## config.mk

```make
export PLATFORM = asap7
export DESIGN_NAME = buf_lookup_ctrl
export DESIGN_NICKNAME = d
export VERILOG_FILES = /design/src/rtl/buf_lookup_ctrl.sv
export SDC_FILE = /design/constraint.sdc
export NUM_CORES = 1
export LEC_CHECK = 0
export ABC_CLOCK_PERIOD_IN_PS = 370
export BUFFER_PORTS_ARGS = -buffer_cell BUFx2_ASAP7_75t_R
export CORE_UTILIZATION = 31
export CORNER = TC
export CTS_CLUSTER_DIAMETER = 5
export DETAILED_ROUTE_END_ITERATION = 10
export PLACE_DENSITY_LB_ADDON = 0.12
export SETUP_SLACK_MARGIN = 40.0
export SYNTH_ARGS = -nofsm -noshare
export SYNTH_HDL_FRONTEND = slang
export SYNTH_SLANG_ARGS = --single-unit
```

## constraint.sdc

```tcl
# times in ps, capacitances in fF
create_clock -name clk -period 370 [get_ports clk]
set_clock_uncertainty 15 [all_clocks]
set_input_delay 74 -clock clk [delete_from_list [all_inputs] [get_ports clk]]
set_output_delay 74 -clock clk [all_outputs]
set_load 5 [all_outputs]
```

## src/rtl/buf_lookup_ctrl.sv

```systemverilog
// Lookup/fill control in front of the 4-entry LFU replacement selector.
// Resolves hit/miss per request tag, runs victim selection and fill handshake, keeps stats.
module buf_lookup_ctrl #(
  parameter int TAG_W = 8,
  parameter int CNT_W = 16
) (
  input  logic             clk,
  input  logic             rst,
  input  logic             req_valid,
  input  logic [TAG_W-1:0] req_tag,
  output logic             req_ready,
  output logic             hit_valid,
  output logic [1:0]       hit_buf,
  output logic             new_buf_req,
  output logic [1:0]       ref_buf_numbr,
  input  logic [1:0]       buf_num_replc,
  output logic             fill_req,
  output logic [1:0]       fill_buf,
  output logic [TAG_W-1:0] fill_tag,
  input  logic             fill_done,
  output logic [CNT_W-1:0] hit_cnt,
  output logic [CNT_W-1:0] miss_cnt
);

  typedef enum logic [1:0] {IDLE, VREQ, VWAIT, FILL} state_t;

  state_t           state, state_nxt;
  logic [3:0]       ent_valid;
  logic [TAG_W-1:0] ent_tag [4];

  logic       hit;
  logic [1:0] hit_idx;
  logic       has_free;
  logic [1:0] free_idx;
  logic       accept;
  logic       fill_fire;

  assign accept    = (state == IDLE) && req_valid;
  assign fill_fire = (state == FILL) && fill_done;

  // Tag match and lowest-index free entry; at most one valid entry can match.
  always_comb begin
    hit      = 1'b0;
    hit_idx  = '0;
    has_free = 1'b0;
    free_idx = '0;
    for (int unsigned i = 0; i < 4; i++) begin
      if (ent_valid[2'(i)] && (ent_tag[2'(i)] == req_tag)) begin
        hit     = 1'b1;
        hit_idx = 2'(i);
      end
      if (!ent_valid[2'(i)] && !has_free) begin
        has_free = 1'b1;
        free_idx = 2'(i);
      end
    end
  end

  always_ff @(posedge clk) begin
    if (rst) state <= IDLE;
    else     state <= state_nxt;
  end

  always_comb begin
    state_nxt = state;
    case (state)
      IDLE:    if (req_valid && !hit) state_nxt = has_free ? FILL : VREQ;
      VREQ:    state_nxt = VWAIT;
      VWAIT:   state_nxt = FILL;
      FILL:    if (fill_done) state_nxt = IDLE;
      default: state_nxt = IDLE;
    endcase
  end

  always_comb begin
    req_ready   = (state == IDLE);
    new_buf_req = (state == VREQ);
    fill_req    = (state == FILL);
  end

  always_ff @(posedge clk) begin
    if (rst) begin
      ent_valid     <= '0;
      for (int unsigned i = 0; i < 4; i++) ent_tag[2'(i)] <= '0;
      hit_valid     <= 1'b0;
      hit_buf       <= '0;
      ref_buf_numbr <= '0;
      fill_buf      <= '0;
      fill_tag      <= '0;
      hit_cnt       <= '0;
      miss_cnt      <= '0;
    end else begin
      hit_valid <= 1'b0;
      if (accept && hit) begin
        hit_valid     <= 1'b1;
        hit_buf       <= hit_idx;
        ref_buf_numbr <= hit_idx;
        if (hit_cnt != '1) hit_cnt <= hit_cnt + 1'b1;
      end
      // Misses are counted at acceptance; the free entry is chosen here, a victim later.
      if (accept && !hit) begin
        fill_tag <= req_tag;
        if (miss_cnt != '1) miss_cnt <= miss_cnt + 1'b1;
        if (has_free) fill_buf <= free_idx;
      end
      if (state == VWAIT) fill_buf <= buf_num_replc;
      if (fill_fire) begin
        ent_valid[fill_buf] <= 1'b1;
        ent_tag[fill_buf]   <= fill_tag;
        hit_valid           <= 1'b1;
        hit_buf             <= fill_buf;
        ref_buf_numbr       <= fill_buf;
      end
    end
  end

endmodule

```

==> flow_metrics.env, run 1 <==
export IMPL_hold_viol=0
export IMPL_fin_crit_sh=0.9289
export IMPL_die_area_sq_um=266.3
export IMPL_gr_total_overflow=0
export IMPL_rsz0062_at_grt="yes"
export IMPL_fp_dieH_microns=16.32
export IMPL_m4_usage=0.01808
export IMPL_worstMarginPinSlew_ps=111.7
export IMPL_worstHoldPathCells=3
export IMPL_cp_arrival_ps=380
export IMPL_syn_area_sq_um=63.55
export IMPL_ant_nets=0
export IMPL_synth_cell_types=42
export IMPL_cts_clk_slew_worst_paths_ps=26
export IMPL_power_density_mw_per_mm2=6947
export IMPL_detail_route_vias_per_cell=6.901
export IMPL_syn_to_final_growth_pct=17.66
export IMPL_setup_violations=0
export IMPL_period_minus_slack_ps=343.7
export IMPL_cts_htree_levels=3
export IMPL_synth_fp_nets=488
export IMPL_vias=4624
export IMPL_p_total_uw=519.5
export IMPL_critical_path_required_ps=406
export IMPL_ys_ff_latch=83
export IMPL_drt_pre_antenna_iters=4
export IMPL_avgRoutedWirePerCell_microns=2.225
export IMPL_busiest_layer="M2"
export IMPL_cp_endpoint="hit_cnt[4]"
export IMPL_grt_pass1_vias=4282
export IMPL_status="completed"
export IMPL_n_antenna_cell=0
export IMPL_cts_buffers=9
export IMPL_final_cell_mix="83 x DFFHQNx1, 63 x BUFx2, 60 x INVx1, 40 x BUFx3, 34 x OR3x1"
export IMPL_io_pins=64
export IMPL_grt_use_m3=0.1361
export IMPL_synth_seq_area_share=0.3808
export IMPL_post_dp_hpwl_mm=1.076
export IMPL_routed_wl_mm=1.491
export IMPL_hp_class="input port to flip-flop"
export IMPL_grtUsageTotal=0.06918
export IMPL_power_frac_clock=0.348
export IMPL_fp_dieW_microns=16.32
export IMPL_power_switching_uw=137.6
export IMPL_clk_latency_ps=65
export IMPL_yosysWarnings=1
export IMPL_drt_initial_drc_count=86
export IMPL_cp_start_kind="flip-flop"
export IMPL_design_core_area_sq_um=200.2
export IMPL_leakagePower_nw=72.41
export IMPL_crit_path_end_kind="flip-flop"
export IMPL_peakVddDrop_mv=1.796
export IMPL_grt_pass1_wl_mm=2.299
export IMPL_p_seq_frac=0.535
export IMPL_cts_sinks=83
export IMPL_holdWs_ps=32.58
export IMPL_grt_util_m2=0.1633
export IMPL_io_buffers=63
export IMPL_drive_gt1_frac=0.3781
export IMPL_holdBufCountCts=0
export IMPL_swShare=0.2649
export IMPL_fmaxAchievable_ghz=2.910
export IMPL_slew_violations=0
export IMPL_synthArstFlopShare=0
export IMPL_cts_tree="done"
export IMPL_start_util=0.3175
export IMPL_synth_area_per_cell_sq_um=0.1341
export IMPL_place_congestion=0.5603
export IMPL_slew_headroom=0.6508
export IMPL_n_fill_cell=1021
export IMPL_drc=0
export IMPL_cp_startpoint="ent_tag[2][4]"
export IMPL_path_class="flip-flop to flip-flop"
export IMPL_cts_root_buf="BUFx4"
export IMPL_ys_flop_type="DFFHQNx1"
export IMPL_pwr_share_comb=0.118
export IMPL_ff2ff_setup_slack_ps=26
export IMPL_fp_row_count=52
export IMPL_layout_commonest_cell="DFFHQNx1"
export IMPL_fin_nets=576
export IMPL_crit_fanout=7
export IMPL_rr_worst_depth=8
export IMPL_r2r_start="ent_tag[2][4]"
export IMPL_internal_power_uw=381.8
export IMPL_drv_cap=0
export IMPL_clockBufferDepth=2
export IMPL_grt_start_max_net_pins=45
export IMPL_timing_rr_end="hit_cnt[4]"
export IMPL_synthesis_instances=474
[cell usage after synthesis (8+ instances only)]
| library cell | number | area share |
|---|---|---|
| AND4x1 | 10 | 0.016 |
| NAND2x1 | 14 | 0.019 |
| OA211x2 | 18 | 0.033 |
| OR4x1 | 15 | 0.024 |
| AND2x2 | 15 | 0.021 |
| OR3x1 | 34 | 0.047 |
| INVx1 | 60 | 0.041 |
| BUFx2 | 22 | 0.025 |
| NOR2x1 | 13 | 0.018 |
| OAI21x1 | 32 | 0.059 |
| OA21x2 | 11 | 0.018 |
| BUFx6f | 9 | 0.021 |
| DFFHQNx1 | 83 | 0.38 |
| XOR2x2 | 12 | 0.030 |
| AO21x1 | 21 | 0.029 |
| AND3x1 | 27 | 0.037 |
| OR2x2 | 8 | 0.011 |
[timing repair]
action,4_1_cts,5_1_grt
cloned,2,0
resized for setup,7,3
pin swaps,18,7
setup buffers,7,3
endpoints found under the setup margin,36,45
[state kept, by name (all words and copies together) (netlist names)]
name	cells
ent_tag	32
ent_valid	4
fill_buf	2
fill_tag	8
hit_cnt	16
hit_valid	1
miss_cnt	16
ref_buf_numbr	2
state	2
[through the flow]
stage	utilization	setup slack, ps	area (sq um)	TNS [ps]	std cells
CTS	0.3719	26.56	74.43	0	667
global placement	0.3563	-21.13	71.31	-381.8	643
global route	0.3736	17.33	74.78	0	670
detailed placement	0.3563	-21.33	71.31	-428.3	643
finish	0.3736	26.31	74.78	0	670
floorplan	-	10.25	64.21	0	474
[critical path, cell delays in order, from the launching register on]
cell      delay (ps)
DFFHQNx1          60
XOR2x2            38
AND3x1            26
AND4x2            53
OA31x2            49
AND4x1            39
BUFx3             21
AOI21x1           11
NOR3x1            15
[logic make-up after synthesis]
group                     after synthesis  share of synthesized area
DFF                                    83                     0.3808
AOI/OAI and AO/OA                     111                     0.2049
and+or+nand+nor                       158                     0.2489
buffers and inverters                  94                    0.09176
xor gates and xnor gates               28                    0.07364
[power by group through the flow]
stage	registers, mW	logic, mW	clock network [mW]
6_report	0.278	0.0610	0.181
5_1_grt	0.278	0.0639	0.194
2_1_floorplan	0.285	0.0524	0
4_1_cts	0.278	0.0609	0.183
3_5_place_dp	0.290	0.0593	0
3_3_place_gp	0.290	0.0591	0
[area by class of cell]
type                            instances  area, sq um  share of cell area
Multi-Input combinational cell        299        34.13              0.4564
Sequential cell                        83        24.20              0.3236
Tap cell                              104        3.033             0.04055
Inverter                               60        2.624             0.03509
Clock inverter                          2       0.1750            0.002340
Timing Repair Buffer                  109        8.967              0.1199
Clock buffer                           13        1.648             0.02203
[metal layers]
layer,routed length [microns],vias to the layer above
M5,44,0
M7,0,-
M4,103,54
M6,0,0
M3,701,232
M2,643,2536
M1,-,1802
[worst min-delay path by stage]
stage / start / end
floorplan: miss_cnt[15] / miss_cnt[15]
global placement: ent_tag[3][5] / ent_tag[3][5]
detailed placement: miss_cnt[15] / miss_cnt[15]
CTS: rst / ref_buf_numbr[0]
global route: rst / ref_buf_numbr[0]
finish: rst / ref_buf_numbr[0]
No activity file was read; power rests on OpenSTA's default activity.
==> run 2, diff against run 1 <==
Settings changed: ABC_CLOCK_PERIOD_IN_PS 370 to 380, CAP_MARGIN set to 30, PLACE_DENSITY_LB_ADDON 0.12 to 0.15.
Clock period 370 ps to 380 ps, I/O delays scaled along.
==> run 2 against run 1 <==
Effect of this change:
- core utilization shrank 0.23 points
- first-iteration DRC count grew 44%
- final cell count shrank 0.15%
- clock power shrank 11%
- wire length shrank 4.7%
- global-route usage shrank 0.37 points
- sequential cell count is the same
- register-to-register slack gained 8 ps
- worst hold slack gained 3.1 ps
- maximum frequency shrank 0.56%
- design area shrank 0.60%
==> flow_metrics.env, run 2 (synthesized netlist as in run 1, its figures left out) <==
export IMPL_status="completed"
export IMPL_start_util=0.3175
export IMPL_hold_end="fill_buf[1]"
export IMPL_crit_fanout=7
export IMPL_largest_reg_flops=32
export IMPL_worstHoldPathCells=3
export IMPL_fp_dieH_microns=16.32
export IMPL_period_minus_slack_ps=345.6
export IMPL_drv_cap=0
export IMPL_final_area_sq_um=74.33
export IMPL_drt_initial_drc_count=124
export IMPL_largestRegisters="ent_tag (32), hit_cnt (16), miss_cnt (16)"
export IMPL_crit_top_cell="OR5x1"
export IMPL_fp_row_count=52
export IMPL_crit_slowest_cell="OR5x1"
export IMPL_crit_path_end_kind="flip-flop"
export IMPL_post_dp_hpwl_mm=1.050
export IMPL_holdBufCountCts=0
export IMPL_routed_wl_mm=1.421
export IMPL_max_flop_register="ent_tag"
export IMPL_path_class="flip-flop to flip-flop"
export IMPL_n_antenna_cell=0
export IMPL_grt_use_m3=0.1319
export IMPL_gr_total_overflow=0
export IMPL_detail_route_vias_per_cell=6.759
export IMPL_busiest_layer="M2"
export IMPL_drt_pre_antenna_iters=3
export IMPL_fin_crit_sh=0.9095
export IMPL_rsz0062_at_grt="yes"
export IMPL_die_area_sq_um=266.3
export IMPL_drc=0
export IMPL_drive_gt1_frac=0.3752
export IMPL_grt_pass1_vias=4139
export IMPL_io_buffers=63
export IMPL_ff2ff_setup_slack_ps=34
export IMPL_cts_sinks=83
export IMPL_grt_util_m2=0.1481
export IMPL_avgRoutedWirePerCell_microns=2.124
export IMPL_cts_tree="done"
export IMPL_p_total_uw=489.7
export IMPL_peakVddDrop_mv=1.844
export IMPL_slew_violations=0
export IMPL_grt_pass1_wl_mm=2.167
export IMPL_fin_nets=574
export IMPL_layout_commonest_cell="DFFHQNx1"
export IMPL_place_congestion=0.5413
export IMPL_grtUsageTotal=0.06553
export IMPL_hold_viol=0
export IMPL_ant_nets=0
export IMPL_cp_start_kind="flip-flop"
export IMPL_slowest_delay_ps=57
export IMPL_fp_dieW_microns=16.32
export IMPL_setup_violations=0
export IMPL_placed_cell_area_sq_um=70.96
export IMPL_critical_path_required_ps=423
export IMPL_leakagePower_nw=72.09
export IMPL_cts_clk_slew_worst_paths_ps=28
export IMPL_path_cells="OR5x1 > OR5x1 > OR4x1 > BUFx3 > AND4x1 > XNOR2x2 > AND2x2"
export IMPL_worstMarginPinSlew_ps=107.6
export IMPL_design_core_area_sq_um=200.2
export IMPL_fin_setup_tns_ps=0
export IMPL_grt_start_max_net_pins=45
export IMPL_vias=4522
export IMPL_clk_latency_ps=66
export IMPL_final_cell_mix="83 x DFFHQNx1, 63 x BUFx2, 60 x INVx1, 37 x BUFx3, 34 x OR3x1"
export IMPL_fmaxAchievable_ghz=2.893
export IMPL_r2r_start="hit_cnt[4]"
export IMPL_hp_class="input port to flip-flop"
export IMPL_clockBufferDepth=2
export IMPL_io_pins=64
export IMPL_n_fill_cell=966
export IMPL_holdWs_ps=35.69
export IMPL_syn_to_final_growth_pct=16.95
export IMPL_m4_usage=0.01986
export IMPL_hp_start="buf_num_replc[1]"
export IMPL_timing_rr_end="hit_cnt[3]"
export IMPL_cts_root_buf="BUFx4"
export IMPL_cts_buffers=9
export IMPL_rr_worst_depth=7
export IMPL_cp_arrival_ps=389
export IMPL_power_density_mw_per_mm2=6588
export IMPL_slew_headroom=0.6638
export IMPL_cts_htree_levels=3
-- run 2: per-layer routing --
layer	routed length (microns)	up-vias	share of wire
M1	-	1796	-
M2	591	2485	0.42
M3	702	198	0.49
M4	88	43	0.062
M5	39	0	0.027
M6	0	0	0
M7	0	-	0
-- run 2: worst max path at each step --
stage | depth (start not counted) | slack, ps | endpoint | start
after global routing | 7 | 27 | hit_cnt[3] | hit_cnt[0]
after CTS | 7 | 35 | hit_cnt[3] | hit_cnt[4]
after global placement | 10 | -23 | miss_cnt[8] | req_tag[1]
after detailed placement | 10 | -26 | miss_cnt[8] | req_tag[6]
final | 7 | 34 | hit_cnt[3] | hit_cnt[4]
after floorplan | 9 | 18 | hit_cnt[11] | req_tag[6]
-- run 2: power by group --
group	leakage (nW)	internal, mW	switching, mW
clock network	1.97	0.0634	0.0976
registers	18.2	0.263	0.00775
logic	51.9	0.0253	0.0330
-- run 2: per-stage QoR --
step	util	worst slack, ps	instances
finish	0.3714	34.39	669
global route	0.3714	27.18	669
CTS	0.3667	35.45	662
detailed placement	0.3545	-25.66	639
global placement	0.3545	-23.46	639
floorplan	-	18.25	474
-- run 2: cell type report --
class / count / area [sq um] / area share
tap: 104 / 3.033 / 0.04080
multi-input combinational: 298 / 33.84 / 0.4553
clock buffer: 12 / 1.268 / 0.01707
timing repair buffer: 108 / 8.967 / 0.1206
sequential: 83 / 24.20 / 0.3256
clock inverter: 4 / 0.3937 / 0.005296
inverter: 60 / 2.624 / 0.03531
-- run 2: worst max-delay path: cells and delay by family, from the launching register on --
kind                      cells  cell delay (ps)
DFF                           1               57
xor gates and xnor gates      1               29
buffers and inverters         1               32
and+or+nand+nor               5              202
-- run 2: repair_timing --
action	in CTS	in global routing
setup buffers	6	7
resized for setup	2	9
endpoints found under the setup margin	24	27
pin swaps	12	21
cloned	1	0
==> run 3, diff against run 2 <==
Settings changed: SETUP_SLACK_MARGIN 40.0 to 2.0.
==> run 3 against run 2 <==
Effect of this change:
- global-route usage rose by 0.15 points
- non-clock buffer count fell by 13
- clock-buffer cell count rose by 1
- maximum frequency fell by 4.3%
- critical endpoint unchanged
- highest routed layer unchanged
==> flow_metrics.env, run 3 (synthesized netlist as in run 1, its figures left out) <==
export IMPL_hold_viol=0
export IMPL_cp_start_kind="flip-flop"
export IMPL_holdWs_ps=36.59
export IMPL_drive_gt1_frac=0.3515
export IMPL_start_util=0.3175
export IMPL_fp_dieH_microns=16.32
export IMPL_crit_top_cell="OR5x1"
export IMPL_cts_resized=0
export IMPL_slew_violations=0
export IMPL_cp_arrival_ps=403
export IMPL_leakagePower_nw=67.99
export IMPL_path_cells="OR5x1 > OR5x1 > OR4x1 > BUFx3 > AND4x1 > XNOR2x2 > AND2x2"
export IMPL_worstHoldPathCells=3
export IMPL_path_class="flip-flop to flip-flop"
export IMPL_ant_nets=0
export IMPL_timing_final_ws_setup_ps=18.85
export IMPL_grt_pass1_wl_mm=2.224
export IMPL_slew_headroom=0.6411
export IMPL_io_pins=64
export IMPL_cts_clk_slew_worst_paths_ps=26
export IMPL_worstSetupPathDepth=7
export IMPL_grt_start_max_net_pins=45
export IMPL_fin_nets=560
export IMPL_crit_slowest_cell="DFFHQNx1"
export IMPL_seq_area_sq_um=24.20
export IMPL_largest_reg_flops=32
export IMPL_rsz0062_at_grt="no"
export IMPL_io_buffers=63
export IMPL_vias=4520
export IMPL_crit_path_end_kind="flip-flop"
export IMPL_design_core_area_sq_um=200.2
export IMPL_avgRoutedWirePerCell_microns=2.219
export IMPL_n_antenna_cell=0
export IMPL_n_fill_cell=995
export IMPL_fmaxAchievable_ghz=2.769
export IMPL_clk_latency_ps=65
export IMPL_drc=0
export IMPL_max_flop_register="ent_tag"
export IMPL_grt_pass1_vias=4183
export IMPL_pre_cts_ws_ps=-18.63
export IMPL_hp_class="input port to flip-flop"
export IMPL_syn_to_final_growth_pct=13.95
export IMPL_layout_commonest_cell="DFFHQNx1"
export IMPL_clockBufferDepth=2
export IMPL_postCtsSetupRepairBufs=0
export IMPL_status="completed"
export IMPL_fp_dieW_microns=16.32
export IMPL_setup_violations=0
export IMPL_multi_input_area_sq_um=33.52
export IMPL_fin_crit_sh=0.9504
export IMPL_worstMarginPinSlew_ps=114.9
export IMPL_drv_cap=0
export IMPL_fp_row_count=52
export IMPL_die_area_sq_um=266.3
export IMPL_peakVddDrop_mv=2.080
export IMPL_critical_path_required_ps=422
export IMPL_cts_buffers=9
export IMPL_rr_worst_depth=7
export IMPL_power_density_mw_per_mm2=6743
export IMPL_period_minus_slack_ps=361.2
export IMPL_critPathTopFamily="simple AND/OR/NAND/NOR gates"
export IMPL_cts_sinks=83
export IMPL_post_dp_hpwl_mm=1.080
export IMPL_routed_wl_mm=1.449
export IMPL_place_congestion=0.5575
export IMPL_final_cell_mix="83 x DFFHQNx1, 64 x BUFx2, 60 x INVx1, 34 x OR3x1, 32 x OAI21x1"
export IMPL_slowest_delay_ps=62
export IMPL_grtUsageTotal=0.06704
export IMPL_holdBufCountCts=0
export IMPL_largestRegisters="ent_tag (32), hit_cnt (16), miss_cnt (16)"
export IMPL_cts_tree="done"
export IMPL_cts_htree_levels=3
export IMPL_drt_initial_drc_count=88
export IMPL_cts_root_buf="BUFx4"
export IMPL_gr_total_overflow=0
export IMPL_detail_route_vias_per_cell=6.922
export IMPL_drt_pre_antenna_iters=4
export IMPL_crit_fanout=7
export IMPL_critPathBufInv=1
[run 3: cell count changes in the layout (fill, tap and decap cells not counted), moves of 2 or more]
| cell | previous run | this run |
|---|---|---|
| AND3x1 | 25 | 27 |
| BUFx4f | 4 | 1 |
| AND3x2 | 2 | 0 |
| BUFx6f | 7 | 1 |
| BUFx3 | 37 | 31 |
| INVx5 | 2 | 0 |
| BUFx10 | 0 | 2 |
[run 3: area by class of cell]
| cell class | count | share of cell area |
|---|---|---|
| clock buffer | 13 | 0.02094 |
| clock inverter | 1 | 0.001007 |
| inverter | 60 | 0.03624 |
| multi-input combinational | 297 | 0.4629 |
| sequential | 83 | 0.3342 |
| tap | 104 | 0.04188 |
| timing repair buffer | 95 | 0.1029 |
[run 3: where the power goes]
| group | leakage (nW) | internal (mW) | switching, mW |
|---|---|---|---|
| registers | 18.2 | 0.263 | 0.00779 |
| clock network | 1.97 | 0.0731 | 0.0879 |
| logic | 47.8 | 0.0238 | 0.0330 |
[run 3: metrics by stage]
stage                     instances  utilization  power [mW]  area (sq um)  setup TNS [ps]
after global placement          639       0.3539      0.3388         70.83          -360.0
after CTS                       653       0.3618      0.4917         72.42               0
after floorplan                 474            -      0.3270         63.55               0
final                           653       0.3618      0.4883         72.42               0
after detailed placement        639       0.3539      0.3389         70.83          -392.6
after global routing            653       0.3618      0.5017         72.42               0
[run 3: final timing paths]
check / from / end / slack (ps)
max: hit_cnt[3] / hit_cnt[3] / 19
min: req_valid / state[0] / 37
max reg2reg: hit_cnt[3] / hit_cnt[3] / 19
min reg2reg: miss_cnt[15] / miss_cnt[15] / 40
[run 3: tightest hold or removal path, cell delays in order]
cell	delay, ps
BUFx2	18
AND3x1	16
OA21x2	22
[run 3: metal layers]
metal,vias to the layer above,share of wire,global-route usage,routed length (microns)
M7,-,0,0,0
M6,0,0,0,0
M5,0,0.023,0.01292,34
M4,38,0.066,0.02520,95
M3,187,0.46,0.1299,673
M2,2530,0.45,0.1584,645
M1,1765,-,-,-
